This design was run with modified .lib files in place of the original ASAP7 PDK's. Gate delays, capacitances and power were changed (see the excerpt below), so these are not the results of the original ASAP7. The PDK's .lef, .gds and wire RC files are unchanged.

`config.mk`:
```
export PLATFORM = asap7
export DESIGN_NAME = nrs_cmplx_conj_mult_flat
export DESIGN_NICKNAME = d
export VERILOG_FILES = /design/src/rtl/nrs_cmplx_conj_mult_pkg.sv /design/src/rtl/nrs_cmplx_conj_mult_if.sv /design/src/rtl/nrs_cmplx_conj_mult_gauss_mult3.sv /design/src/rtl/nrs_cmplx_conj_mult.sv /design/src/flat_wrapper.sv
export SDC_FILE = /design/constraint.sdc
export NUM_CORES = 1
export LEC_CHECK = 0
export ABC_AREA = 1
export CAP_MARGIN = 20
export CORE_ASPECT_RATIO = 0.8
export CORE_MARGIN = 0.5
export CORE_UTILIZATION = 50
export CORNER = TC
export CTS_CLUSTER_SIZE = 12
export DETAILED_ROUTE_END_ITERATION = 7
export DONT_BUFFER_PORTS = 1
export GPL_ROUTABILITY_DRIVEN = 0
export PLACE_DENSITY_LB_ADDON = 0.3
export SLEW_MARGIN = 40
export SYNTH_ARGS = -nofsm -noshare
export SYNTH_HDL_FRONTEND = slang
export SYNTH_SLANG_ARGS = --single-unit
export TC_NLDM_LIB_FILES = /design/modified/asap7sc7p5t_AO_RVT_TT_nldm_211120.lib /design/modified/asap7sc7p5t_INVBUF_RVT_TT_nldm_220122.lib /design/modified/asap7sc7p5t_OA_RVT_TT_nldm_211120.lib /design/modified/asap7sc7p5t_SIMPLE_RVT_TT_nldm_211120.lib /design/modified/asap7sc7p5t_SEQ_RVT_TT_nldm_220123.lib
```
`constraint.sdc`:
```
# times in ps, capacitances in fF
create_clock -name clk -period 1546 [get_ports clk]
set_input_delay 231.9 -clock clk [delete_from_list [all_inputs] [get_ports clk]]
set_output_delay 231.9 -clock clk [all_outputs]
set_load 5 [all_outputs]
```
`src/rtl/nrs_cmplx_conj_mult_pkg.sv`:
```
// Shared widths and constants for the NRS conjugate-multiply channel estimator.
// The pilot magnitude is 1/sqrt(2) in Q1.11.
package nrs_cmplx_conj_mult_pkg;

    localparam int WIDTH_R_I   = 16;
    localparam int CONST_WIDTH = 12;
    localparam int LONG_WIDTH  = WIDTH_R_I + CONST_WIDTH;
    localparam int DEPTH       = 4;
    localparam int ADDR_WIDTH  = 2;
    localparam int OUT_WIDTH   = WIDTH_R_I + 1;
    localparam int FRAC_SHIFT  = 11;

    localparam logic signed [CONST_WIDTH-1:0] NRS_MAG = 12'sd1448;

    typedef struct packed {
        logic signed [OUT_WIDTH-1:0] re;
        logic signed [OUT_WIDTH-1:0] im;
    } est_t;

endpackage

```
`src/rtl/nrs_cmplx_conj_mult_if.sv`:
```
// Resource-element input and channel-estimate output bundle.
// The driver (master) supplies samples and addresses; the estimator (slave) returns results.
interface nrs_cmplx_conj_mult_if;
    import nrs_cmplx_conj_mult_pkg::*;

    logic                        en;
    logic [ADDR_WIDTH-1:0]       wr_addr;
    logic [ADDR_WIDTH-1:0]       rd_addr;
    logic signed [WIDTH_R_I-1:0] rx_r;
    logic signed [WIDTH_R_I-1:0] rx_i;
    logic                        nrs_r;
    logic                        nrs_i;
    logic signed [OUT_WIDTH-1:0] real_part;
    logic signed [OUT_WIDTH-1:0] imag_part;
    logic signed [OUT_WIDTH-1:0] real_part_reg;
    logic signed [OUT_WIDTH-1:0] imag_part_reg;

    modport master (
        output en, wr_addr, rd_addr, rx_r, rx_i, nrs_r, nrs_i,
        input  real_part, imag_part, real_part_reg, imag_part_reg
    );

    modport slave (
        input  en, wr_addr, rd_addr, rx_r, rx_i, nrs_r, nrs_i,
        output real_part, imag_part, real_part_reg, imag_part_reg
    );

endinterface

```
`src/rtl/nrs_cmplx_conj_mult_gauss_mult3.sv`:
```
// Combinational rx * conj(pilot) using the Gauss three-multiplier form, then >>> FRAC_SHIFT.
// With x+jy = rx and p+jq = conj(pilot): re = p(x+y) - y(p+q), im = p(x+y) + x(q-p).
module cmplx_gauss_mult3
    import nrs_cmplx_conj_mult_pkg::*;
(
    input  logic signed [WIDTH_R_I-1:0] rx_r_i,
    input  logic signed [WIDTH_R_I-1:0] rx_i_i,
    input  logic                        nrs_r_i,
    input  logic                        nrs_i_i,
    output logic signed [OUT_WIDTH-1:0] re_o,
    output logic signed [OUT_WIDTH-1:0] im_o
);

    localparam logic signed [CONST_WIDTH:0] MAG_EXT = (CONST_WIDTH+1)'(NRS_MAG);

    logic signed [CONST_WIDTH:0]  p;
    logic signed [CONST_WIDTH:0]  q;
    logic signed [CONST_WIDTH:0]  q_minus_p;
    logic signed [CONST_WIDTH:0]  p_plus_q;
    logic signed [WIDTH_R_I:0]    sum_xy;
    logic signed [LONG_WIDTH-1:0] k1;
    logic signed [LONG_WIDTH-1:0] k2;
    logic signed [LONG_WIDTH-1:0] k3;
    logic signed [LONG_WIDTH-1:0] full_re;
    logic signed [LONG_WIDTH-1:0] full_im;

    // Every product and sum is bounded by 2*32768*1448, so LONG_WIDTH bits hold them exactly.
    always_comb begin
        p         = nrs_r_i ? -MAG_EXT : MAG_EXT;
        q         = nrs_i_i ? MAG_EXT : -MAG_EXT;
        q_minus_p = q - p;
        p_plus_q  = p + q;
        sum_xy    = (WIDTH_R_I+1)'(rx_r_i) + (WIDTH_R_I+1)'(rx_i_i);
        k1        = LONG_WIDTH'(sum_xy) * LONG_WIDTH'(p);
        k2        = LONG_WIDTH'(rx_r_i) * LONG_WIDTH'(q_minus_p);
        k3        = LONG_WIDTH'(rx_i_i) * LONG_WIDTH'(p_plus_q);
        full_re   = k1 - k3;
        full_im   = k1 + k2;
        re_o      = OUT_WIDTH'(full_re >>> FRAC_SHIFT);
        im_o      = OUT_WIDTH'(full_im >>> FRAC_SHIFT);
    end

endmodule

```
`src/rtl/nrs_cmplx_conj_mult.sv`:
```
// NRS channel-estimation front end: conjugate pilot multiply, registered copy of the
// latest estimate, and a 4-entry estimate buffer with combinational read.
module nrs_cmplx_conj_mult
    import nrs_cmplx_conj_mult_pkg::*;
(
    input  logic                    clk,
    input  logic                    rst,
    nrs_cmplx_conj_mult_if.slave    bus
);

    est_t est_d;
    est_t est_q;
    est_t buf_q [DEPTH];

    cmplx_gauss_mult3 u_mult (
        .rx_r_i  (bus.rx_r),
        .rx_i_i  (bus.rx_i),
        .nrs_r_i (bus.nrs_r),
        .nrs_i_i (bus.nrs_i),
        .re_o    (est_d.re),
        .im_o    (est_d.im)
    );

    // Reset wipes every stored estimate so stale channel data never reaches the averager.
    always_ff @(posedge clk or negedge rst) begin
        if (!rst) begin
            est_q <= '0;
            for (int i = 0; i < DEPTH; i++) begin
                buf_q[i] <= '0;
            end
        end else if (bus.en) begin
            est_q              <= est_d;
            buf_q[bus.wr_addr] <= est_d;
        end
    end

    assign bus.real_part_reg = est_q.re;
    assign bus.imag_part_reg = est_q.im;
    assign bus.real_part     = buf_q[bus.rd_addr].re;
    assign bus.imag_part     = buf_q[bus.rd_addr].im;

endmodule

```
`src/flat_wrapper.sv`:
```
// flat-port wrapper written by rule: the top's interface ports become plain ports
module nrs_cmplx_conj_mult_flat import nrs_cmplx_conj_mult_pkg::*;
  (clk, rst, bus_en, bus_wr_addr, bus_rd_addr, bus_rx_r, bus_rx_i, bus_nrs_r, bus_nrs_i, bus_real_part, bus_imag_part, bus_real_part_reg, bus_imag_part_reg);
  nrs_cmplx_conj_mult_if bus_i ();
  input  logic clk;
  input  logic rst;
  input wire logic [$bits(bus_i.en)-1:0] bus_en;
  input wire logic [$bits(bus_i.wr_addr)-1:0] bus_wr_addr;
  input wire logic [$bits(bus_i.rd_addr)-1:0] bus_rd_addr;
  input wire logic [$bits(bus_i.rx_r)-1:0] bus_rx_r;
  input wire logic [$bits(bus_i.rx_i)-1:0] bus_rx_i;
  input wire logic [$bits(bus_i.nrs_r)-1:0] bus_nrs_r;
  input wire logic [$bits(bus_i.nrs_i)-1:0] bus_nrs_i;
  output wire logic [$bits(bus_i.real_part)-1:0] bus_real_part;
  output wire logic [$bits(bus_i.imag_part)-1:0] bus_imag_part;
  output wire logic [$bits(bus_i.real_part_reg)-1:0] bus_real_part_reg;
  output wire logic [$bits(bus_i.imag_part_reg)-1:0] bus_imag_part_reg;
  assign bus_i.en = bus_en;
  assign bus_i.wr_addr = bus_wr_addr;
  assign bus_i.rd_addr = bus_rd_addr;
  assign bus_i.rx_r = bus_rx_r;
  assign bus_i.rx_i = bus_rx_i;
  assign bus_i.nrs_r = bus_nrs_r;
  assign bus_i.nrs_i = bus_nrs_i;
  assign bus_real_part = bus_i.real_part;
  assign bus_imag_part = bus_i.imag_part;
  assign bus_real_part_reg = bus_i.real_part_reg;
  assign bus_imag_part_reg = bus_i.imag_part_reg;
  nrs_cmplx_conj_mult u_core (.clk(clk), .rst(rst), .bus(bus_i));
endmodule
```
`asap7_excerpts/config.mk`:
```
# Excerpt of asap7/config.mk
# A value set with ?= is a default, which the design's own settings replace.
export DONT_USE_CELLS          = *x1p*_ASAP7* *xp*_ASAP7*
export DONT_USE_CELLS          += SDF* ICG*
export IO_PLACER_H             ?= M4
export IO_PLACER_V             ?= M5
export PLACE_DENSITY ?= 0.60
export MIN_ROUTING_LAYER       ?= M2
export MIN_CLK_ROUTING_LAYER   ?= M4
export MAX_ROUTING_LAYER       ?= M7
```
`asap7_excerpts/tech.lef`:
```
# Excerpt of asap7/lef/asap7_tech_1x_201209.lef
LAYER M1
  TYPE ROUTING ;
  DIRECTION VERTICAL ;
  PITCH 0.036 ;
  WIDTH 0.018 ;
END M1
LAYER M2
  TYPE ROUTING ;
  DIRECTION HORIZONTAL ;
  WIDTH 0.018 ;
  PITCH 0.045 0.036 ;
END M2
LAYER M3
  TYPE ROUTING ;
  DIRECTION VERTICAL ;
  PITCH 0.036 ;
  WIDTH 0.018 ;
END M3
LAYER M4
  TYPE ROUTING ;
  DIRECTION HORIZONTAL ;
  PITCH 0.048 ;
  WIDTH 0.024 ;
END M4
LAYER M5
  TYPE ROUTING ;
  DIRECTION VERTICAL ;
  PITCH 0.048 ;
  WIDTH 0.024 ;
END M5
LAYER M6
  TYPE ROUTING ;
  DIRECTION HORIZONTAL ;
  PITCH 0.064 ;
  WIDTH 0.032 ;
END M6
LAYER M7
  TYPE ROUTING ;
  DIRECTION VERTICAL ;
  PITCH 0.064 ;
  WIDTH 0.032 ;
  TYPE ROUTING ;
  DIRECTION VERTICAL ;
END M7
# Excerpt of asap7/lef/asap7sc7p5t_28_R_1x_220121a.lef
SITE asap7sc7p5t
  CLASS CORE ;
  SIZE 0.054 BY 0.270 ;
END asap7sc7p5t
```
`asap7_excerpts/setRC.tcl`:
```
# Excerpt of asap7/setRC.tcl
# Resistance in kohm and capacitance in fF, per um of wire. Final timing uses extracted values instead.
set_layer_rc -layer M2 -resistance 4.62311E-02 -capacitance 1.84542E-01
set_layer_rc -layer M3 -resistance 3.63251E-02 -capacitance 1.53955E-01
set_layer_rc -layer M4 -resistance 2.03083E-02 -capacitance 1.89434E-01
set_layer_rc -layer M5 -resistance 1.93005E-02 -capacitance 1.71593E-01
set_layer_rc -layer M6 -resistance 1.18619E-02 -capacitance 1.76146E-01
set_layer_rc -layer M7 -resistance 1.25311E-02 -capacitance 1.47030E-01
set_wire_rc -signal -resistance 3.23151E-02 -capacitance 1.73323E-01
set_wire_rc -clock -resistance 5.13971E-02 -capacitance 1.44549E-01
```
`asap7_excerpts/modified/cells.lib`:
```
/* modified .lib: these are not the original PDK's values */
/* Excerpt of the modified library that the flow read. It holds, for a selection of cell families,
   the type with the most total area after synthesis of the first run. Some cells of the worst setup
   path after synthesis of the first run are included. Some of that path's arcs have their delay
   table, with only the index points near the path's slews and loads. Of an arc's conditions, only
   those that set its delay on the path are kept. Further tables are examples, with their first few
   index points only. Units and nominal conditions, the same in each file, are given once. Other
   cells, attributes and tables are omitted. */
/* /design/modified/asap7sc7p5t_AO_RVT_TT_nldm_211120.lib (modified) */
library (asap7sc7p5t_AO_RVT_TT_nldm_211120) {
  delay_model : table_lookup;
  capacitive_load_unit (1,ff);
  leakage_power_unit : "1pW";
  time_unit : "1ps";
  voltage_unit : "1V";
  nom_voltage : 0.7;
  lu_table_template (delay_template_7x7_x1) {
    variable_1 : input_net_transition;
    variable_2 : total_output_net_capacitance;
  }
  power_lut_template (power_template_7x7_x1) {
    variable_1 : input_transition_time;
    variable_2 : total_output_net_capacitance;
  }
  cell (AO21x1_ASAP7_75t_R) {
    area : 0.08748;
    leakage_power () {
      value : 157.733;
    }
    pin (Y) {
      direction : output;
      function : "(A1 * A2) + (B)";
      internal_power () {
        related_pin : "B";
        when : "(!A1 * !A2)";
        rise_power (power_template_7x7_x1) {
          index_1 ("5, 10, 20");
          index_2 ("0.72, 1.44, 2.88");
          values ( \
            "0.0566003, 0.0588706, 0.0607292", \
            "0.0542707, 0.0564127, 0.0583397", \
            "0.0519882, 0.0537934, 0.0562251" \
          );
        }
      }
    }
    pin (A1) {
      direction : input;
      capacitance : 0.478181;
      rise_capacitance : 0.478181;
      fall_capacitance : 0.470832;
    }
    pin (A2) {
      direction : input;
      capacitance : 0.490217;
      rise_capacitance : 0.490217;
      fall_capacitance : 0.489865;
    }
    pin (B) {
      direction : input;
      capacitance : 0.490834;
      rise_capacitance : 0.485479;
      fall_capacitance : 0.490834;
    }
  }
  cell (AOI21x1_ASAP7_75t_R) {
    area : 0.11664;
    pin (Y) {
      direction : output;
      function : "(!A1 * !B) + (!A2 * !B)";
      timing () {
        related_pin : "B";
        timing_sense : negative_unate;
        timing_type : combinational;
        when : "(A1 * !A2)";
        cell_rise (delay_template_7x7_x1) {
          index_1 ("5, 10");
          index_2 ("0.72, 1.44, 2.88");
          values ( \
            "6.37118, 8.16521, 11.6827", \
            "7.28754, 9.11412, 12.6553" \
          );
        }
      }
    }
    pin (A1) {
      direction : input;
      capacitance : 0.956767;
      rise_capacitance : 0.944994;
      fall_capacitance : 0.956767;
    }
    pin (A2) {
      direction : input;
      capacitance : 0.828429;
      rise_capacitance : 0.828429;
      fall_capacitance : 0.82772;
    }
    pin (B) {
      direction : input;
      capacitance : 0.975558;
      rise_capacitance : 0.975558;
      fall_capacitance : 0.973864;
    }
  }
}
/* /design/modified/asap7sc7p5t_INVBUF_RVT_TT_nldm_220122.lib (modified) */
library (asap7sc7p5t_INVBUF_RVT_TT_nldm_211120) {
  lu_table_template (delay_template_7x7_x1) {
    variable_1 : input_net_transition;
    variable_2 : total_output_net_capacitance;
  }
  cell (BUFx2_ASAP7_75t_R) {
    area : 0.0729;
    leakage_power () {
      value : 128.24;
    }
    pin (Y) {
      direction : output;
      function : "A";
    }
    pin (A) {
      direction : input;
      capacitance : 0.544965;
      rise_capacitance : 0.544965;
      fall_capacitance : 0.544915;
    }
  }
  cell (BUFx3_ASAP7_75t_R) {
    area : 0.08748;
    pin (Y) {
      direction : output;
      function : "A";
      timing () {
        related_pin : "A";
        timing_sense : positive_unate;
        timing_type : combinational;
        cell_fall (delay_template_7x7_x1) {
          index_1 ("5, 10, 20");
          index_2 ("2.88, 5.76, 11.52");
          values ( \
            "18.678, 22.3991, 28.9826", \
            "20.3607, 24.0804, 30.6862", \
            "23.994, 27.6931, 34.1313" \
          );
        }
      }
    }
    pin (A) {
      direction : input;
      capacitance : 0.642182;
      rise_capacitance : 0.642182;
      fall_capacitance : 0.642157;
    }
  }
  cell (INVx1_ASAP7_75t_R) {
    area : 0.04374;
    leakage_power () {
      value : 54.7399;
    }
    pin (Y) {
      direction : output;
      function : "!A";
      timing () {
        related_pin : "A";
        timing_sense : negative_unate;
        timing_type : combinational;
        cell_rise (delay_template_7x7_x1) {
          index_1 ("10, 20, 40");
          index_2 ("1.44, 2.88");
          values ( \
            "7.31802, 10.9071", \
            "9.61922, 13.3337", \
            "13.0401, 17.7887" \
          );
        }
      }
    }
    pin (A) {
      direction : input;
      capacitance : 0.570334;
      rise_capacitance : 0.570334;
      fall_capacitance : 0.570075;
    }
  }
}
/* /design/modified/asap7sc7p5t_OA_RVT_TT_nldm_211120.lib (modified) */
library (asap7sc7p5t_OA_RVT_TT_nldm_211120) {
  lu_table_template (delay_template_7x7_x1) {
    variable_1 : input_net_transition;
    variable_2 : total_output_net_capacitance;
  }
  cell (OAI21x1_ASAP7_75t_R) {
    area : 0.11664;
    leakage_power () {
      value : 226.938;
    }
    pin (Y) {
      direction : output;
      function : "(!A1 * !A2) + (!B)";
      timing () {
        related_pin : "A1";
        timing_sense : negative_unate;
        timing_type : combinational;
        cell_rise (delay_template_7x7_x1) {
          index_1 ("5, 10");
          index_2 ("1.44, 2.88, 5.76");
          values ( \
            "8.96335, 12.8093, 20.4169", \
            "10.0144, 13.8846, 21.4677" \
          );
        }
      }
    }
    pin (A1) {
      direction : input;
      capacitance : 1.02341;
      rise_capacitance : 1.02341;
      fall_capacitance : 1.00929;
    }
    pin (A2) {
      direction : input;
      capacitance : 0.876297;
      rise_capacitance : 0.876297;
      fall_capacitance : 0.876228;
    }
    pin (B) {
      direction : input;
      capacitance : 1.15063;
      rise_capacitance : 1.14867;
      fall_capacitance : 1.15063;
    }
  }
}
/* /design/modified/asap7sc7p5t_SIMPLE_RVT_TT_nldm_211120.lib (modified) */
library (asap7sc7p5t_SIMPLE_RVT_TT_nldm_211120) {
  lu_table_template (delay_template_7x7_x1) {
    variable_1 : input_net_transition;
    variable_2 : total_output_net_capacitance;
  }
  power_lut_template (power_template_7x7_x1) {
    variable_1 : input_transition_time;
    variable_2 : total_output_net_capacitance;
  }
  cell (AND2x2_ASAP7_75t_R) {
    area : 0.08748;
    leakage_power () {
      value : 218.688;
    }
    pin (Y) {
      direction : output;
      function : "(A * B)";
      timing () {
        related_pin : "A";
        timing_sense : positive_unate;
        timing_type : combinational;
        cell_rise (delay_template_7x7_x1) {
          index_1 ("5, 10, 20");
          index_2 ("1.44, 2.88, 5.76");
          values ( \
            "11.3805, 13.4791, 17.1251", \
            "12.0899, 14.1822, 17.8422", \
            "13.442, 15.5306, 19.1814" \
          );
        }
      }
    }
    pin (A) {
      direction : input;
      capacitance : 0.483326;
      rise_capacitance : 0.483326;
      fall_capacitance : 0.470103;
    }
    pin (B) {
      direction : input;
      capacitance : 0.526322;
      rise_capacitance : 0.526025;
      fall_capacitance : 0.526322;
    }
  }
  cell (FAx1_ASAP7_75t_R) {
    area : 0.20412;
    leakage_power () {
      value : 273.724;
    }
    pin (CON) {
      direction : output;
      function : "(!A * !B) + (!A * !CI) + (!B * !CI)";
      internal_power () {
        related_pin : "CI";
        when : "(!A * B)";
        rise_power (power_template_7x7_x1) {
          index_1 ("5, 10");
          index_2 ("0.72, 1.44");
          values ( \
            "0.153781, 0.154378", \
            "0.152693, 0.153219" \
          );
        }
      }
    }
    pin (SN) {
      direction : output;
      function : "(A * B * !CI) + (A * !B * CI) + (!A * B * CI) + (!A * !B * !CI)";
      timing () {
        related_pin : "A";
        timing_sense : non_unate;
        timing_type : combinational;
        cell_fall (delay_template_7x7_x1) {
          index_1 ("5, 10, 20");
          index_2 ("0.72, 1.44, 2.88, 5.76");
          values ( \
            "25.6335, 34.8903, 53.2544, 89.8158", \
            "26.7613, 36.0219, 54.3966, 90.9942", \
            "28.6489, 37.9729, 56.3764, 92.9934" \
          );
        }
      }
    }
    pin (A) {
      direction : input;
      capacitance : 2.24716;
      rise_capacitance : 2.24265;
      fall_capacitance : 2.24716;
    }
    pin (B) {
      direction : input;
      capacitance : 2.45595;
      rise_capacitance : 2.45491;
      fall_capacitance : 2.45595;
    }
    pin (CI) {
      direction : input;
      capacitance : 1.83819;
      rise_capacitance : 1.83553;
      fall_capacitance : 1.83819;
    }
  }
  cell (NAND2x1_ASAP7_75t_R) {
    area : 0.08748;
    leakage_power () {
      value : 151.451;
    }
    pin (Y) {
      direction : output;
      function : "(!A) + (!B)";
      timing () {
        related_pin : "B";
        timing_sense : negative_unate;
        timing_type : combinational;
        cell_rise (delay_template_7x7_x1) {
          index_1 ("5, 10");
          index_2 ("0.72, 1.44, 2.88");
          values ( \
            "4.96721, 6.77473, 10.233", \
            "5.99558, 7.76947, 11.235" \
          );
        }
      }
    }
    pin (A) {
      direction : input;
      capacitance : 0.891165;
      rise_capacitance : 0.891165;
      fall_capacitance : 0.858574;
    }
    pin (B) {
      direction : input;
      capacitance : 0.891298;
      rise_capacitance : 0.889959;
      fall_capacitance : 0.891298;
    }
  }
  cell (NOR2x1_ASAP7_75t_R) {
    area : 0.08748;
    leakage_power () {
      value : 95.1928;
    }
    pin (Y) {
      direction : output;
      function : "(!A * !B)";
      timing () {
        related_pin : "A";
        timing_sense : negative_unate;
        timing_type : combinational;
        cell_rise (delay_template_7x7_x1) {
          index_1 ("5, 10, 20");
          index_2 ("0.72, 1.44");
          values ( \
            "9.97086, 12.985", \
            "11.5862, 14.6242", \
            "14.151, 17.5314" \
          );
        }
      }
    }
    pin (A) {
      direction : input;
      capacitance : 1.0314;
      rise_capacitance : 0.992655;
      fall_capacitance : 1.0314;
    }
    pin (B) {
      direction : input;
      capacitance : 1.0477;
      rise_capacitance : 1.0477;
      fall_capacitance : 1.04515;
    }
  }
  cell (OR3x1_ASAP7_75t_R) {
    area : 0.08748;
    leakage_power () {
      value : 95.8229;
    }
    pin (Y) {
      direction : output;
      function : "(A) + (B) + (C)";
      timing () {
        related_pin : "A";
        timing_sense : positive_unate;
        timing_type : combinational;
        cell_rise (delay_template_7x7_x1) {
          index_1 ("5, 10");
          index_2 ("0.72, 1.44");
          values ( \
            "9.0472, 11.1282", \
            "10.1867, 12.2637" \
          );
        }
      }
    }
    pin (A) {
      direction : input;
      capacitance : 0.520528;
      rise_capacitance : 0.520528;
      fall_capacitance : 0.518683;
    }
    pin (B) {
      direction : input;
      capacitance : 0.486695;
      rise_capacitance : 0.476734;
      fall_capacitance : 0.486695;
    }
    pin (C) {
      direction : input;
      capacitance : 0.486946;
      rise_capacitance : 0.476056;
      fall_capacitance : 0.486946;
    }
  }
  cell (TIEHIx1_ASAP7_75t_R) {
    area : 0.04374;
    leakage_power () {
      value : 1.09604;
    }
    pin (H) {
      direction : output;
      function : "1";
    }
  }
  cell (XOR2x2_ASAP7_75t_R) {
    area : 0.16038;
    leakage_power () {
      value : 382.872;
    }
    pin (Y) {
      direction : output;
      function : "(A * !B) + (!A * B)";
      timing () {
        related_pin : "A";
        timing_sense : negative_unate;
        timing_type : combinational;
        when : "B";
        cell_rise (delay_template_7x7_x1) {
          index_1 ("5, 10, 20");
          index_2 ("1.44, 2.88, 5.76");
          values ( \
            "29.5931, 33.0999, 39.0964", \
            "31.0943, 34.5948, 40.5945", \
            "34.0898, 37.5529, 43.5424" \
          );
        }
      }
    }
    pin (A) {
      direction : input;
      capacitance : 0.874795;
      rise_capacitance : 0.79719;
      fall_capacitance : 0.874795;
    }
    pin (B) {
      direction : input;
      capacitance : 0.923429;
      rise_capacitance : 0.923429;
      fall_capacitance : 0.91612;
    }
  }
}
/* /design/modified/asap7sc7p5t_SEQ_RVT_TT_nldm_220123.lib (modified) */
library (asap7sc7p5t_SEQ_RVT_TT_nldm_220123) {
  lu_table_template (delay_template_7x7) {
    variable_1 : input_net_transition;
    variable_2 : total_output_net_capacitance;
  }
  power_lut_template (passive_power_template_7x1) {
    variable_1 : input_transition_time;
  }
  cell (DFFASRHQNx1_ASAP7_75t_R) {
    area : 0.37908;
    leakage_power () {
      value : 279.898;
    }
    pin (QN) {
      direction : output;
      function : "IQN";
      timing () {
        related_pin : "CLK";
        timing_sense : non_unate;
        timing_type : rising_edge;
        cell_rise (delay_template_7x7) {
          index_1 ("5, 10, 20");
          index_2 ("0.72, 1.44, 2.88");
          values ( \
            "38.9774, 42.9192, 49.4012", \
            "40.2881, 44.2287, 50.7151", \
            "42.8382, 46.7919, 53.2714" \
          );
        }
      }
    }
    pin (CLK) {
      direction : input;
      capacitance : 0.393464;
      rise_capacitance : 0.393464;
      fall_capacitance : 0.391932;
      internal_power () {
        when : "(!D * !RESETN * !SETN * !QN)";
        rise_power (passive_power_template_7x1) {
          index_1 ("5, 10");
          values ( \
            "0.160208, 0.158465" \
          );
        }
      }
    }
    pin (D) {
      direction : input;
      capacitance : 0.477427;
      rise_capacitance : 0.477427;
      fall_capacitance : 0.474942;
    }
    pin (RESETN) {
      direction : input;
      capacitance : 0.628821;
      rise_capacitance : 0.628821;
      fall_capacitance : 0.626725;
    }
    pin (SETN) {
      direction : input;
      capacitance : 0.917532;
      rise_capacitance : 0.915654;
      fall_capacitance : 0.917532;
    }
    ff (IQN,IQNN) {
      clear : "!SETN";
      clocked_on : "CLK";
      next_state : "!D";
      preset : "!RESETN";
    }
  }
}
```
Results with the modified .lib:
After elaboration in Yosys (flattened, before gate mapping)
Cells that the tools add are included.
{"block": "classes", "n_addsub": 5, "n_mul": 3, "div_mod_pow": 0, "order_cmp": 3, "eq_ne": 0, "shifts": 0, "n_mux": 8, "n_bitwise": 2, "reduce_logical": 1}
{"cell": "bitwise mux 136 bit", "n": 1}
{"cell": "two-way mux 34 bit", "n": 3}
{"cell": "binary-select mux 34 bit (select 2 bit)", "n": 1}
{"cell": "demux 34 bit (select 2 bit)", "n": 1}
{"cell": "multiplier 16 x 13 -> 28 bit", "n": 2}
{"cell": "adder 28 bit", "n": 1}
{"cell": "multiplier 17 x 13 -> 28 bit", "n": 1}
{"cell": "subtractor 28 bit", "n": 1}
{"cell": "two-way mux 13 bit", "n": 2}
{"cell": "adder 16 x 16 -> 17 bit", "n": 1}
{"cell": "adder 13 bit", "n": 1}
{"cell": "subtractor 13 bit", "n": 1}
{"cell": ">= comparator 3 bit, second input constant", "n": 2}
{"cell": "NOT 2 -> 3 bit", "n": 2}
{"cell": "less-than comparator 3 x 1 -> 1 bit, second input constant", "n": 1}
{"cell": "logical AND 1 bit", "n": 1}
{"block": "totals", "reg_bits": 170, "latch_bits": 0, "ramBits": 0, "rom_bits": 0, "inputBits": 41, "output_inout_bits": 68, "wordCells": 32, "mem_count": 0}

Logic depth before layout (Yosys ltp)
Gate-level depths: netlist of the first run.
{"block": "logic_depth", "word_depth": 6, "ltp_mapped": 52}

Cells and area by module
From an unflattened synthesis of the first run, not the netlist that was laid out.
{"block": "unflattened", "hier_cells": 3579, "hier_area_um2": 395.716}
{"mod": "cmplx_gauss_mult3", "n_inst": 1, "cells_per_inst": 2468, "area_per_inst_um2": 244.055}
{"mod": "nrs_cmplx_conj_mult", "n_inst": 1, "cells_per_inst": 1111, "area_per_inst_um2": 151.661}

Worst setup path before layout of the first run
No wires, ideal clock.
{"block": "synth_path", "path_type": "input port to flip-flop", "start": "in bus_rx_i[4]", "end": "reg u_core.buf_q[101] (netlist name)", "setup_ps": 14.3, "arrival_ps": 1171.0, "setup_slack_ps": 360.7, "stages": 49, "path_cell_list": "BUFx3 -> INVx1 -> NAND2x1 -> NAND2x1 -> AND2x2 -> INVx1 -> OAI21x1 -> INVx1 -> OAI21x1 -> NAND2x1 -> OA211x2 -> AOI21x1 -> FAx1 -> INVx1 -> AND2x2 -> INVx1 -> NAND2x1 -> XNOR2x2 -> (+13 left out) -> NAND2x1 -> NAND2x1 -> OAI21x1 -> FAx1 -> INVx1 -> XOR2x2 -> FAx1 -> INVx1 -> FAx1 -> FAx1 -> XNOR2x2 -> XOR2x2 -> XOR2x2 -> XOR2x2 -> INVx1 -> NAND3x1 -> AOI21x1 -> AOI21x1"}
{"block": "synth_via", "elab_chain_cells": 4, "word_cells_on_any_way": 5, "classes_between": "add/sub (2); mul (2); mux (1)"}
{"item": "from (decl)", "line": "flat_wrapper.sv:11", "source": "input wire logic [$bits(bus_i.rx_i)-1:0] bus_rx_i;"}
{"item": "adder 16 x 16 -> 17 bit", "line": "nrs_cmplx_conj_mult_gauss_mult3.sv:33", "source": "sum_xy = (WIDTH_R_I+1)'(rx_r_i) + (WIDTH_R_I+1)'(rx_i_i);"}
{"item": "multiplier 17 x 13 -> 28 bit", "line": "nrs_cmplx_conj_mult_gauss_mult3.sv:34", "source": "k1 = LONG_WIDTH'(sum_xy) * LONG_WIDTH'(p);"}
{"item": "subtractor 28 bit *", "line": "nrs_cmplx_conj_mult_gauss_mult3.sv:37", "source": "full_re = k1 - k3;"}
{"item": "bitwise mux 136 bit *", "line": "nrs_cmplx_conj_mult.sv:33", "source": "buf_q[bus.wr_addr] <= est_d;"}
{"item": "to (signal, indexed assignment)", "line": "nrs_cmplx_conj_mult.sv:33"}
{"item": "to (decl)", "line": "nrs_cmplx_conj_mult.sv:13", "source": "est_t buf_q [DEPTH];"}
Mark *: on every way between the ends. The rest lies on a longest branch, timed or not.
A chain may end at the register's enable or synchronous reset.

Worst setup path after layout of the first run
{"block": "layout_path", "start": "in bus_rx_i[12]", "end": "reg u_core.buf_q[67] (netlist name)"}
The elaborated chain is that of the path after synthesis.

Use of the excerpt's cells after synthesis of the first run
{"cell": "DFFASRHQNx1", "n": 170, "total_area_um2": 64.444}
{"cell": "FAx1", "n": 242, "total_area_um2": 49.397}
{"cell": "AO21x1", "n": 361, "total_area_um2": 31.580}
{"cell": "NAND2x1", "n": 356, "total_area_um2": 31.143}
{"cell": "XOR2x2", "n": 187, "total_area_um2": 29.991}
{"cell": "AND2x2", "n": 341, "total_area_um2": 29.831}
{"cell": "INVx1", "n": 665, "total_area_um2": 29.087}
{"cell": "AOI21x1", "n": 185, "total_area_um2": 21.578}
{"cell": "NOR2x1", "n": 96, "total_area_um2": 8.398}
{"cell": "BUFx2", "n": 96, "total_area_um2": 6.998}
{"cell": "OAI21x1", "n": 51, "total_area_um2": 5.949}
{"cell": "OR3x1", "n": 23, "total_area_um2": 2.012}
{"cell": "BUFx3", "n": 10, "total_area_um2": 0.875}
{"cell": "TIEHIx1", "n": 1, "total_area_um2": 0.044}
{"cell": "other types (24)", "n": 386, "total_area_um2": 46.758}
{"cell": "total", "n": 3170, "total_area_um2": 358.085}

Slew, load and delay along the worst setup path after synthesis of the first run
No wires, ideal clock.
{"block": "synth_path_start", "path_type": "input port to flip-flop", "port_arrival_ps": 231.9}
{"cell": "BUFx3", "pins": "A -> Y", "edges": "fall -> fall", "input_slew_ps": 0.0, "fanout": 7, "load_fF": 5.87, "arc_delay_ps": 20.8}
{"cell": "INVx1", "pins": "A -> Y", "edges": "fall -> rise", "input_slew_ps": 17.6, "fanout": 3, "load_fF": 2.74, "arc_delay_ps": 12.4}
{"cell": "NAND2x1", "pins": "B -> Y", "edges": "rise -> fall", "input_slew_ps": 17.4, "fanout": 1, "load_fF": 0.89, "arc_delay_ps": 6.1}
{"cell": "NAND2x1", "pins": "B -> Y", "edges": "fall -> rise", "input_slew_ps": 6.9, "fanout": 4, "load_fF": 2.81, "arc_delay_ps": 10.4}
{"cell": "AND2x2", "pins": "A -> Y", "edges": "rise -> rise", "input_slew_ps": 18.5, "fanout": 1, "load_fF": 0.57, "arc_delay_ps": 12.0}
{"cell": "INVx1", "pins": "A -> Y", "edges": "rise -> fall", "input_slew_ps": 4.8, "fanout": 1, "load_fF": 1.01, "arc_delay_ps": 4.3}
{"cell": "OAI21x1", "pins": "A1 -> Y", "edges": "fall -> rise", "input_slew_ps": 5.4, "fanout": 5, "load_fF": 3.31, "arc_delay_ps": 14.0}
{"cell": "INVx1", "pins": "A -> Y", "edges": "rise -> fall", "input_slew_ps": 24.6, "fanout": 1, "load_fF": 1.01, "arc_delay_ps": 7.7}
{"cell": "OAI21x1", "pins": "A1 -> Y", "edges": "fall -> rise", "input_slew_ps": 8.2, "fanout": 2, "load_fF": 1.78, "arc_delay_ps": 10.6}
{"cell": "NAND2x1", "pins": "B -> Y", "edges": "rise -> fall", "input_slew_ps": 15.7, "fanout": 6, "load_fF": 3.43, "arc_delay_ps": 10.6}
{"cell": "OA211x2", "pins": "B -> Y", "edges": "fall -> fall", "input_slew_ps": 15.0, "fanout": 1, "load_fF": 0.97, "arc_delay_ps": 25.3}
{"cell": "AOI21x1", "pins": "B -> Y", "edges": "fall -> rise", "input_slew_ps": 9.5, "fanout": 1, "load_fF": 1.84, "arc_delay_ps": 10.0}
{"cell": "(+25 left out)"}
{"cell": "FAx1", "pins": "CI -> SN", "edges": "rise -> fall", "input_slew_ps": 13.5, "fanout": 1, "load_fF": 0.57, "arc_delay_ps": 24.6}
{"cell": "INVx1", "pins": "A -> Y", "edges": "fall -> rise", "input_slew_ps": 16.8, "fanout": 1, "load_fF": 2.24, "arc_delay_ps": 10.9}
{"cell": "FAx1", "pins": "A -> SN", "edges": "rise -> fall", "input_slew_ps": 14.8, "fanout": 1, "load_fF": 1.84, "arc_delay_ps": 42.0}
{"cell": "FAx1", "pins": "CI -> CON", "edges": "fall -> rise", "input_slew_ps": 30.6, "fanout": 1, "load_fF": 0.89, "arc_delay_ps": 19.0}
{"cell": "XNOR2x2", "pins": "B -> Y", "edges": "rise -> fall", "input_slew_ps": 27.6, "fanout": 1, "load_fF": 0.92, "arc_delay_ps": 35.3}
{"cell": "XOR2x2", "pins": "B -> Y", "edges": "fall -> rise", "input_slew_ps": 9.4, "fanout": 1, "load_fF": 0.80, "arc_delay_ps": 29.8}
{"cell": "XOR2x2", "pins": "A -> Y", "edges": "rise -> fall", "input_slew_ps": 9.2, "fanout": 1, "load_fF": 0.87, "arc_delay_ps": 24.2}
{"cell": "XOR2x2", "pins": "A -> Y", "edges": "fall -> rise", "input_slew_ps": 9.2, "fanout": 1, "load_fF": 0.57, "arc_delay_ps": 28.8}
{"cell": "INVx1", "pins": "A -> Y", "edges": "rise -> fall", "input_slew_ps": 8.3, "fanout": 2, "load_fF": 1.53, "arc_delay_ps": 6.2}
{"cell": "NAND3x1", "pins": "C -> Y", "edges": "fall -> rise", "input_slew_ps": 7.9, "fanout": 1, "load_fF": 0.94, "arc_delay_ps": 9.6}
{"cell": "AOI21x1", "pins": "A1 -> Y", "edges": "rise -> fall", "input_slew_ps": 12.4, "fanout": 5, "load_fF": 4.14, "arc_delay_ps": 12.6}
{"cell": "AOI21x1", "pins": "A2 -> Y", "edges": "fall -> rise", "input_slew_ps": 19.2, "fanout": 1, "load_fF": 0.48, "arc_delay_ps": 7.9}
{"block": "synth_capture", "arrival_ps": 1171.0, "t_required_ps": 1531.7, "setup_slack_ps": 360.7}

Results with the modified .lib:
==> impl_metrics.yaml, run 1 <==
sta:
  timing.final.hold_violations: 0
  totalNegativeSetupSlack_ps: 0
  worstMarginPinSlew_ps: 215
  final_critical_path_setup_slack_ps: 344
  maxSlewViolCount: 0
  min_period_over_period: 0.777
  final_period_demand_of_the_worst_path_ps: 1202
  fmax_mhz: 832
  fin_skew_ps: 0
  timing.final.setup_violations: 0
  rsz0062_at_grt: "false"
  slew_headroom: 0.329
setup_path:
  r2r_start: "u_core.bus.real_part_reg[11]$_DFFE_PN0P_"
  criticalPathCategory: "in2reg"
  setup.worst_path.end_class: "register"
  worst_ep_arrival_time_ps: 1257
  critical_path_peak_fanout: 12
  critPathMaxStageDelay_ps: 95
  worst_path_most_repeated_cell: "INVx1_ASAP7_75t_R"
  endpoint_of_the_most_critical_register_to_register_path: "u_core.bus.real_part_reg[11]$_DFFE_PN0P_"
  worst_path_required_ps: 1601
  crit_path_start_kind: "input port"
  worst-r2r-cell-count: 2
  slowest_stage_cell_crit_path: "FAx1_ASAP7_75t_R"
  timing.reg2reg.setup_slack_ps: 1455
logic_synthesis:
  synth_simple_gate_area_frac: 0.262
  postSynth.topFlopCell: "DFFASRHQNx1_ASAP7_75t_R"
  mean_instance_size_in_the_synthesized_netlist_um2: 0.113
  dominant_combinational_cell_family_by_area_after_synthesis: "simple AND/OR/NAND/NOR gates"
  ys_seq_area_frac: 0.180
  yosys.cell_types.count: 38
  synth.yosys.warnings: 1
  synth-compound-area-share: 0.186
  syn-instance-count: 3170
  synth_fa_ha_area_frac: 0.139
  mappedNetlistArea_um2: 358
  netlist.top_cell.by_area: "DFFASRHQNx1_ASAP7_75t_R"
  post_synth_xor_area_fraction: 0.125
  yosys_register_bits: 170
  synth.top_cell.area_share: 0.180
  yosysMostFrequentCell: "INVx1_ASAP7_75t_R"
  netlist_top_cells_area: "DFFASRHQNx1_ASAP7_75t_R (18%), FAx1_ASAP7_75t_R (14%), AO21x1_ASAP7_75t_R (8.8%)"
  synth_top_cells_by_count: "INVx1_ASAP7_75t_R (665), AO21x1_ASAP7_75t_R (361), NAND2x1_ASAP7_75t_R (356), AND2x2_ASAP7_75t_R (341), FAx1_ASAP7_75t_R (242)"
  ys_async_sr_fraction: 1.00
detailed_routing:
  count_of_tritonroute_iterations_in_the_first_routing_pass: 4
  drt-vias-per-instance: 7.15
  num_vias: 24917
  wl_m3_mm: 3.54
  wl_mm: 7.73
  drtIter0Drc: 564
  wire_per_inst_um: 2.22
  m4_length_um: 990
  drt-m2-wl_mm: 3.05
  ant_nets: 0
  remaining_design_rule_violation_count: 0
die:
  initial_utilization: 0.505
  design.die.area_um2: 771
  die_h_um: 24.9
  die_x_um: 30.9
  design.portCount: 109
  rows: 88
  core_um2: 710
clock_network:
  clock_tree.htree_level_count: 4
  insertion_delay_ps: 80
  holdBufCountCts: 0
  cts_max_path_buffers: 2
  post-cts-setup-buffer-count: 0
  post_cts_resize_count: 0
  cts_sinks: 170
  tritoncts: "built"
  cts-buffers-inserted: 17
  clk_transition_reported_paths_ps: 13
  clk_root_buffer_cell: "BUFx8_ASAP7_75t_R"
outcome:
  status: "finished clean"
grt:
  grt_pass1_vias: 22622
  grt_max_degree: 171
  globalRoute.totalOverflow: 0
  grt.total_usage: 0.124
  grt_pass1_wl_mm: 12.2
layout:
  num_antenna_cells: 0
  final_net_count: 3536
  filler_cell_count: 3970
  synthToLayoutAreaGrowth_pct: 3.84
  largest_reg_flops: 136
  drive_gt1_frac: 0.223
  final_cell_area_um2: 372
placed_design:
  port_buffers: 0
  place_ws_ps: 272
  placement.cell_area_um2: 364
  hpwl_mm: 6.39
worst_hold_path:
  hold-path-endpoint: "u_core.buf_q[113]$_DFFE_PN0P_"
  whs_path_depth: 2
  hp-class: "reg2reg"
  min_from: "u_core.buf_q[113]$_DFFE_PN0P_"
run:
  max_cap_viol_count: 0
critical path: cells and delay by family:
kind / cells / cell delay [ps]
adder cells (fa/ha/maj): 9 / 387
XOR/XNOR: 7 / 233
AND/OR/NAND/NOR: 14 / 174
buffers and inverters: 10 / 110
AO/OA/AOI/OAI: 8 / 108
final cells by class:
class / count / area (um2) / area share
Timing Repair Buffer: 9 / 1.31 / 0.00353
Sequential cell: 170 / 64.4 / 0.173
Tap cell: 221 / 6.44 / 0.0173
Tie cell: 170 / 7.44 / 0.0200
Clock inverter: 9 / 1.02 / 0.00274
Clock buffer: 23 / 6.55 / 0.0176
Inverter: 676 / 29.7 / 0.0800
Multi-Input combinational cell: 2209 / 255 / 0.686
worst max-delay path by stage:
stage                     cells past startpoint                       endpoint         start
after floorplan                              49  u_core.buf_q[101]$_DFFE_PN0P_   bus_rx_i[4]
after global placement                       48   u_core.buf_q[67]$_DFFE_PN0P_  bus_rx_r[12]
after detailed placement                     48   u_core.buf_q[67]$_DFFE_PN0P_  bus_rx_r[12]
after CTS                                    48   u_core.buf_q[67]$_DFFE_PN0P_  bus_rx_r[12]
after global routing                         48  u_core.buf_q[101]$_DFFE_PN0P_  bus_rx_i[12]
final                                        48   u_core.buf_q[67]$_DFFE_PN0P_  bus_rx_i[12]
logic make-up after synthesis:
group / count (synthesis)
AND/OR/NAND/NOR: 1030
adder cells (fa/ha/maj): 246
flip-flops: 170
buffers and inverters: 790
AO/OA/AOI/OAI: 655
XOR/XNOR: 278
other: 1
routing by layer:
layer | share of wire | track usage
M3 | 0.46 | 0.235
M6 | 0 | 0
M5 | 0.020 | 0.0164
M2 | 0.39 | 0.324
M4 | 0.13 | 0.0343
M7 | 0 | 0
cells in the final DEF (no fill, tap or decap), drive strengths merged, types with 7 or more instances in the layout:
cell type  instances
INV              684
AND2             343
FA               242
NOR2              96
OR2               14
AOI22              8
XOR2             191
BUF               32
NAND2            366
AO21             361
NAND3             38
DFFASRHQN        170
XNOR2             87
OAI21             51
TIEHI            170
OR3               23
AOI21            185
AND3             148
OA21              23
AO221              7
metrics by stage:
step / utilization / instances / hold WS, ps
3_3_place_gp: 0.512 / 3452 / 45.4
2_1_floorplan: - / 3339 / 44.7
3_5_place_dp: 0.513 / 3454 / 45.7
5_1_grt: 0.524 / 3487 / 46.4
6_report: 0.524 / 3487 / 45.7
4_1_cts: 0.523 / 3486 / 45.6
Power of run 1 is not shown: default switching activity piles up to over one toggle a cycle in this logic, so the estimate is an artifact.
==> run 2, diff against run 1 <==
- clock period: 1546 -> 1190 ps (I/O delays scaled with it)
Results with the modified .lib:
==> run 2 against run 1 <==
  * Sequential share of layout area hardly changed
  * Final area about the same
  * Non-clock buffer count increased by 2
  * Wire length is essentially flat
  * Die area stayed put
  * Clock skew unchanged
  * Worst hold slack got worse by 0.24 ps
  * Global-route usage shrank 0.070 points
  * Final cell count barely moved
  * Utilization hardly changed
  * Sequential cell count unchanged
  * Critical path depth unchanged
  * Largest cell class unchanged
==> impl_metrics.yaml, run 2 (synthesis gave the netlist of run 1 again) <==
setup_path:
  slowest_stage_cell_crit_path: "FAx1_ASAP7_75t_R"
  worst_path_required_ps: 1251
  endpoint_of_the_most_critical_register_to_register_path: "u_core.bus.real_part_reg[11]$_DFFE_PN0P_"
  worst_path_most_repeated_cell: "INVx1_ASAP7_75t_R"
  crit_path_start_kind: "input port"
  critical_path_peak_fanout: 8
  worst_ep_arrival_time_ps: 1168
  timing.reg2reg.setup_slack_ps: 1097
  r2r_start: "u_core.bus.real_part_reg[11]$_DFFE_PN0P_"
  criticalPathCategory: "in2reg"
  critPathMaxStageDelay_ps: 76
  worst-r2r-cell-count: 2
  setup.worst_path.end_class: "register"
clock_network:
  holdBufCountCts: 0
  insertion_delay_ps: 82
  clock_tree.htree_level_count: 4
  clk_root_buffer_cell: "BUFx8_ASAP7_75t_R"
  tritoncts: "built"
  clk_transition_reported_paths_ps: 15
  cts_max_path_buffers: 2
  post_cts_resize_count: 0
  cts_sinks: 170
  cts-buffers-inserted: 17
  post-cts-setup-buffer-count: 0
die:
  design.die.area_um2: 771
  die_h_um: 24.9
  initial_utilization: 0.505
  design.portCount: 109
  die_x_um: 30.9
  core_um2: 710
  rows: 88
layout:
  synthToLayoutAreaGrowth_pct: 3.92
  num_antenna_cells: 0
  drive_gt1_frac: 0.223
  final_net_count: 3538
  layout_common_cells: "INVx1_ASAP7_75t_R (665), AO21x1_ASAP7_75t_R (361), NAND2x1_ASAP7_75t_R (356)"
  layout.cells.most_common: "INVx1_ASAP7_75t_R"
  largest_reg_flops: 136
  final_cell_area_um2: 372
placed_design:
  hpwl_mm: 6.35
  placement.cell_area_um2: 364
  port_buffers: 0
  place_ws_ps: 1.35
detailed_routing:
  count_of_tritonroute_iterations_in_the_first_routing_pass: 5
  remaining_design_rule_violation_count: 0
  wire_per_inst_um: 2.21
  drt-vias-per-instance: 7.17
  ant_nets: 0
  num_vias: 24999
  wl_mm: 7.73
  drtIter0Drc: 581
sta:
  slew_headroom: 0.462
  min_period_over_period: 0.930
  rsz0062_at_grt: "false"
  timing.final.hold_violations: 0
  timing.final.setup_violations: 0
  final_period_demand_of_the_worst_path_ps: 1107
  fin_skew_ps: 0
  fmax_mhz: 903
  maxSlewViolCount: 0
  worstMarginPinSlew_ps: 172
  final_critical_path_setup_slack_ps: 83.1
  totalNegativeSetupSlack_ps: 0
grt:
  grt_pass1_wl_mm: 12.2
  grt_pass1_vias: 22631
  globalRoute.totalOverflow: 0
  grt_max_degree: 171
  grt.total_usage: 0.124
worst_hold_path:
  hold-path-endpoint: "u_core.buf_q[135]$_DFFE_PN0P_"
  whs_path_depth: 2
  min_from: "u_core.buf_q[135]$_DFFE_PN0P_"
  hp-class: "reg2reg"
run:
  max_cap_viol_count: 0
outcome:
  status: "finished clean"
[run 2: cell types whose count changed in the layout (fill, tap and decap cells not counted), sizes merged]
cell | before | now
BUF | 32 | 36
INV | 684 | 682
[run 2: worst max-delay path, delay by kind of cell]
family / cells / cell delay [ps]
fa+ha+maj: 9 / 355
compound gates: 8 / 108
xor+xnor: 7 / 232
simple gates: 14 / 174
buf+inv: 10 / 109
[run 2: final cells by class]
class / instances / area [um2]
clock buffers: 25 / 6.87
clock inverters: 7 / 0.919
fillers: 3916 / 337
inverters: 676 / 29.7
multi-input cells: 2209 / 255
flip-flops and latches: 170 / 64.4
well taps: 221 / 6.44
tie cells: 170 / 7.44
repair buffers: 11 / 1.37
[run 2: stage by stage]
step,hold WS [ps],std cells,util
floorplan,44.7,3339,-
global placement,45.3,3456,0.513
detailed placement,45.7,3456,0.513
CTS,45.5,3488,0.524
global route,46.6,3489,0.524
finish,45.4,3489,0.524
[run 2: how the worst max path moves through the flow]
stage | slack, ps | to | from
detailed placement | 1 | u_core.buf_q[33]$_DFFE_PN0P_ | bus_rx_r[12]
floorplan | 58 | u_core.buf_q[135]$_DFFE_PN0P_ | bus_rx_i[4]
global route | 34 | u_core.buf_q[101]$_DFFE_PN0P_ | bus_rx_i[12]
CTS | 79 | u_core.buf_q[33]$_DFFE_PN0P_ | bus_rx_r[12]
global placement | 22 | u_core.buf_q[33]$_DFFE_PN0P_ | bus_rx_r[12]
finish | 83 | u_core.buf_q[101]$_DFFE_PN0P_ | bus_rx_i[12]
[run 2: routing by layer]
metal / vias up / track usage / wire length (um) / part of all wire
M7: - / 0 / 4 / 0.00052
M3: 1722 / 0.232 / 3510 / 0.45
M4: 106 / 0.0362 / 1080 / 0.14
M5: 6 / 0.0170 / 155 / 0.020
M6: 2 / 0 / 5 / 0.00065
M1: 9160 / - / - / -
M2: 14003 / 0.321 / 2970 / 0.38
Power of run 2 is left out for the same reason.
==> run 3, diff against run 2 <==
- clock period: 1190 -> 1205 ps (I/O delays scaled with it)
Results with the modified .lib:
==> run 3 against run 2 <==
  * Final area about the same
  * Via count decreased by 0.38%
  * Non-clock buffer count increased by 2
  * Worst hold slack improved by 0.28 ps
  * Global-route usage about the same
  * Final cell count about the same
  * Die area unchanged
  * Clock-buffer cell count decreased by 2
==> impl_metrics.yaml, run 3 (synthesis gave the netlist of run 1 again) <==
outcome:
  status: "finished clean"
clock_network:
  post_cts_resize_count: 0
  clk_root_buffer_cell: "BUFx8_ASAP7_75t_R"
  cts-buffers-inserted: 17
  clk_transition_reported_paths_ps: 14
  cts_max_path_buffers: 2
  insertion_delay_ps: 84
  tritoncts: "built"
  clock_tree.htree_level_count: 4
  cts_sinks: 170
  post-cts-setup-buffer-count: 0
  holdBufCountCts: 0
detailed_routing:
  wl_mm: 7.73
  drtIter0Drc: 653
  ant_nets: 0
  count_of_tritonroute_iterations_in_the_first_routing_pass: 4
  num_vias: 24904
  wire_per_inst_um: 2.21
  remaining_design_rule_violation_count: 0
  drt-vias-per-instance: 7.13
placed_design:
  place_ws_ps: 28.9
  hpwl_mm: 6.35
  dp.cells: 3458
  port_buffers: 0
sta:
  slew_headroom: 0.468
  final_critical_path_setup_slack_ps: 106
  fin_skew_ps: 0
  worstMarginPinSlew_ps: 170
  min_period_over_period: 0.912
  worst_hold_margin_ps: 45.7
  timing.final.setup_violations: 0
  final_period_demand_of_the_worst_path_ps: 1099
  totalNegativeSetupSlack_ps: 0
  timing.final.hold_violations: 0
  fmax_mhz: 910
  rsz0062_at_grt: "false"
  maxSlewViolCount: 0
run:
  max_cap_viol_count: 0
die:
  core_um2: 710
  initial_utilization: 0.505
  design.die.area_um2: 771
  rows: 88
  design.portCount: 109
  die_h_um: 24.9
  die_x_um: 30.9
setup_path:
  setup.worst_path.end_class: "register"
  critPathMaxStageDelay_ps: 67
  worst_path_required_ps: 1260
  endpoint_of_the_most_critical_register_to_register_path: "u_core.bus.real_part_reg[11]$_DFFE_PN0P_"
  r2r_start: "u_core.bus.real_part_reg[11]$_DFFE_PN0P_"
  slowest_stage_cell_crit_path: "FAx1_ASAP7_75t_R"
  critical_path_peak_fanout: 7
  timing.reg2reg.setup_slack_ps: 1114
  worst-r2r-cell-count: 2
  criticalPathCategory: "in2reg"
  worst_ep_arrival_time_ps: 1154
  crit_path_start_kind: "input port"
  worst_path_most_repeated_cell: "INVx1_ASAP7_75t_R"
worst_hold_path:
  min_from: "u_core.buf_q[113]$_DFFE_PN0P_"
  whs_path_depth: 2
  hold-path-endpoint: "u_core.buf_q[113]$_DFFE_PN0P_"
  hp-class: "reg2reg"
grt:
  globalRoute.totalOverflow: 0
  grt.total_usage: 0.124
  grt_max_degree: 171
  grt_pass1_vias: 22836
  grt_pass1_wl_mm: 12.2
layout:
  layout_common_cells: "INVx1_ASAP7_75t_R (665), AO21x1_ASAP7_75t_R (361), NAND2x1_ASAP7_75t_R (356)"
  drive_gt1_frac: 0.224
  largest_reg_flops: 136
  layout.cells.most_common: "INVx1_ASAP7_75t_R"
  multi_input_comb_area_um2: 255
  filler_cell_count: 4007
  instances_no_fill: 3491
  num_antenna_cells: 0
  sequential_cell_area_um2: 64.4
  synthToLayoutAreaGrowth_pct: 3.82
  final_net_count: 3540
run 3: cell count changes in the layout (fill, tap and decap cells not counted), sizes merged:
cell / before / now
INV: 682 / 684
run 3: metrics by stage:
stage	utilization	area, um2
2_1_floorplan	-	365
6_report	0.524	372
4_1_cts	0.523	371
5_1_grt	0.524	372
3_5_place_dp	0.513	364
3_3_place_gp	0.513	364
run 3: final cells by class:
type | instances | share of cell area
Clock buffer | 23 | 0.0169
Clock inverter | 9 | 0.00282
Inverter | 676 | 0.0800
Multi-Input combinational cell | 2209 | 0.686
Sequential cell | 170 | 0.173
Tap cell | 221 | 0.0173
Tie cell | 170 | 0.0200
Timing Repair Buffer | 13 | 0.00400
run 3: worst max-delay path by stage:
stage / from / to / slack (ps) / cells past startpoint
CTS: bus_rx_r[12] / u_core.buf_q[67]$_DFFE_PN0P_ / 107 / 48
detailed placement: bus_rx_i[12] / u_core.buf_q[67]$_DFFE_PN0P_ / 29 / 48
finish: bus_rx_i[12] / u_core.buf_q[67]$_DFFE_PN0P_ / 106 / 48
global placement: bus_rx_r[12] / u_core.buf_q[67]$_DFFE_PN0P_ / 55 / 48
floorplan: bus_rx_i[4] / u_core.buf_q[135]$_DFFE_PN0P_ / 71 / 49
global route: bus_rx_i[12] / u_core.buf_q[67]$_DFFE_PN0P_ / 66 / 48
run 3: per-layer routing:
metal,part of all wire,vias to the layer above,GRT usage,wire [um]
M1,-,9166,-,-
M2,0.38,13960,0.319,2970
M3,0.45,1645,0.233,3520
M4,0.14,129,0.0375,1070
M5,0.023,2,0.0176,176
M6,0,2,0,0
M7,0.00052,-,0,4
run 3: worst max-delay path, delay by kind of cell:
kind	cells	cell delay, ps
buffers and inverters	10	107
adders and majority gates	9	339
AOI/OAI and AO/OA	8	110
xor gates and xnor gates	7	231
and+or+nand+nor	14	174
Power of run 3 is left out for the same reason.
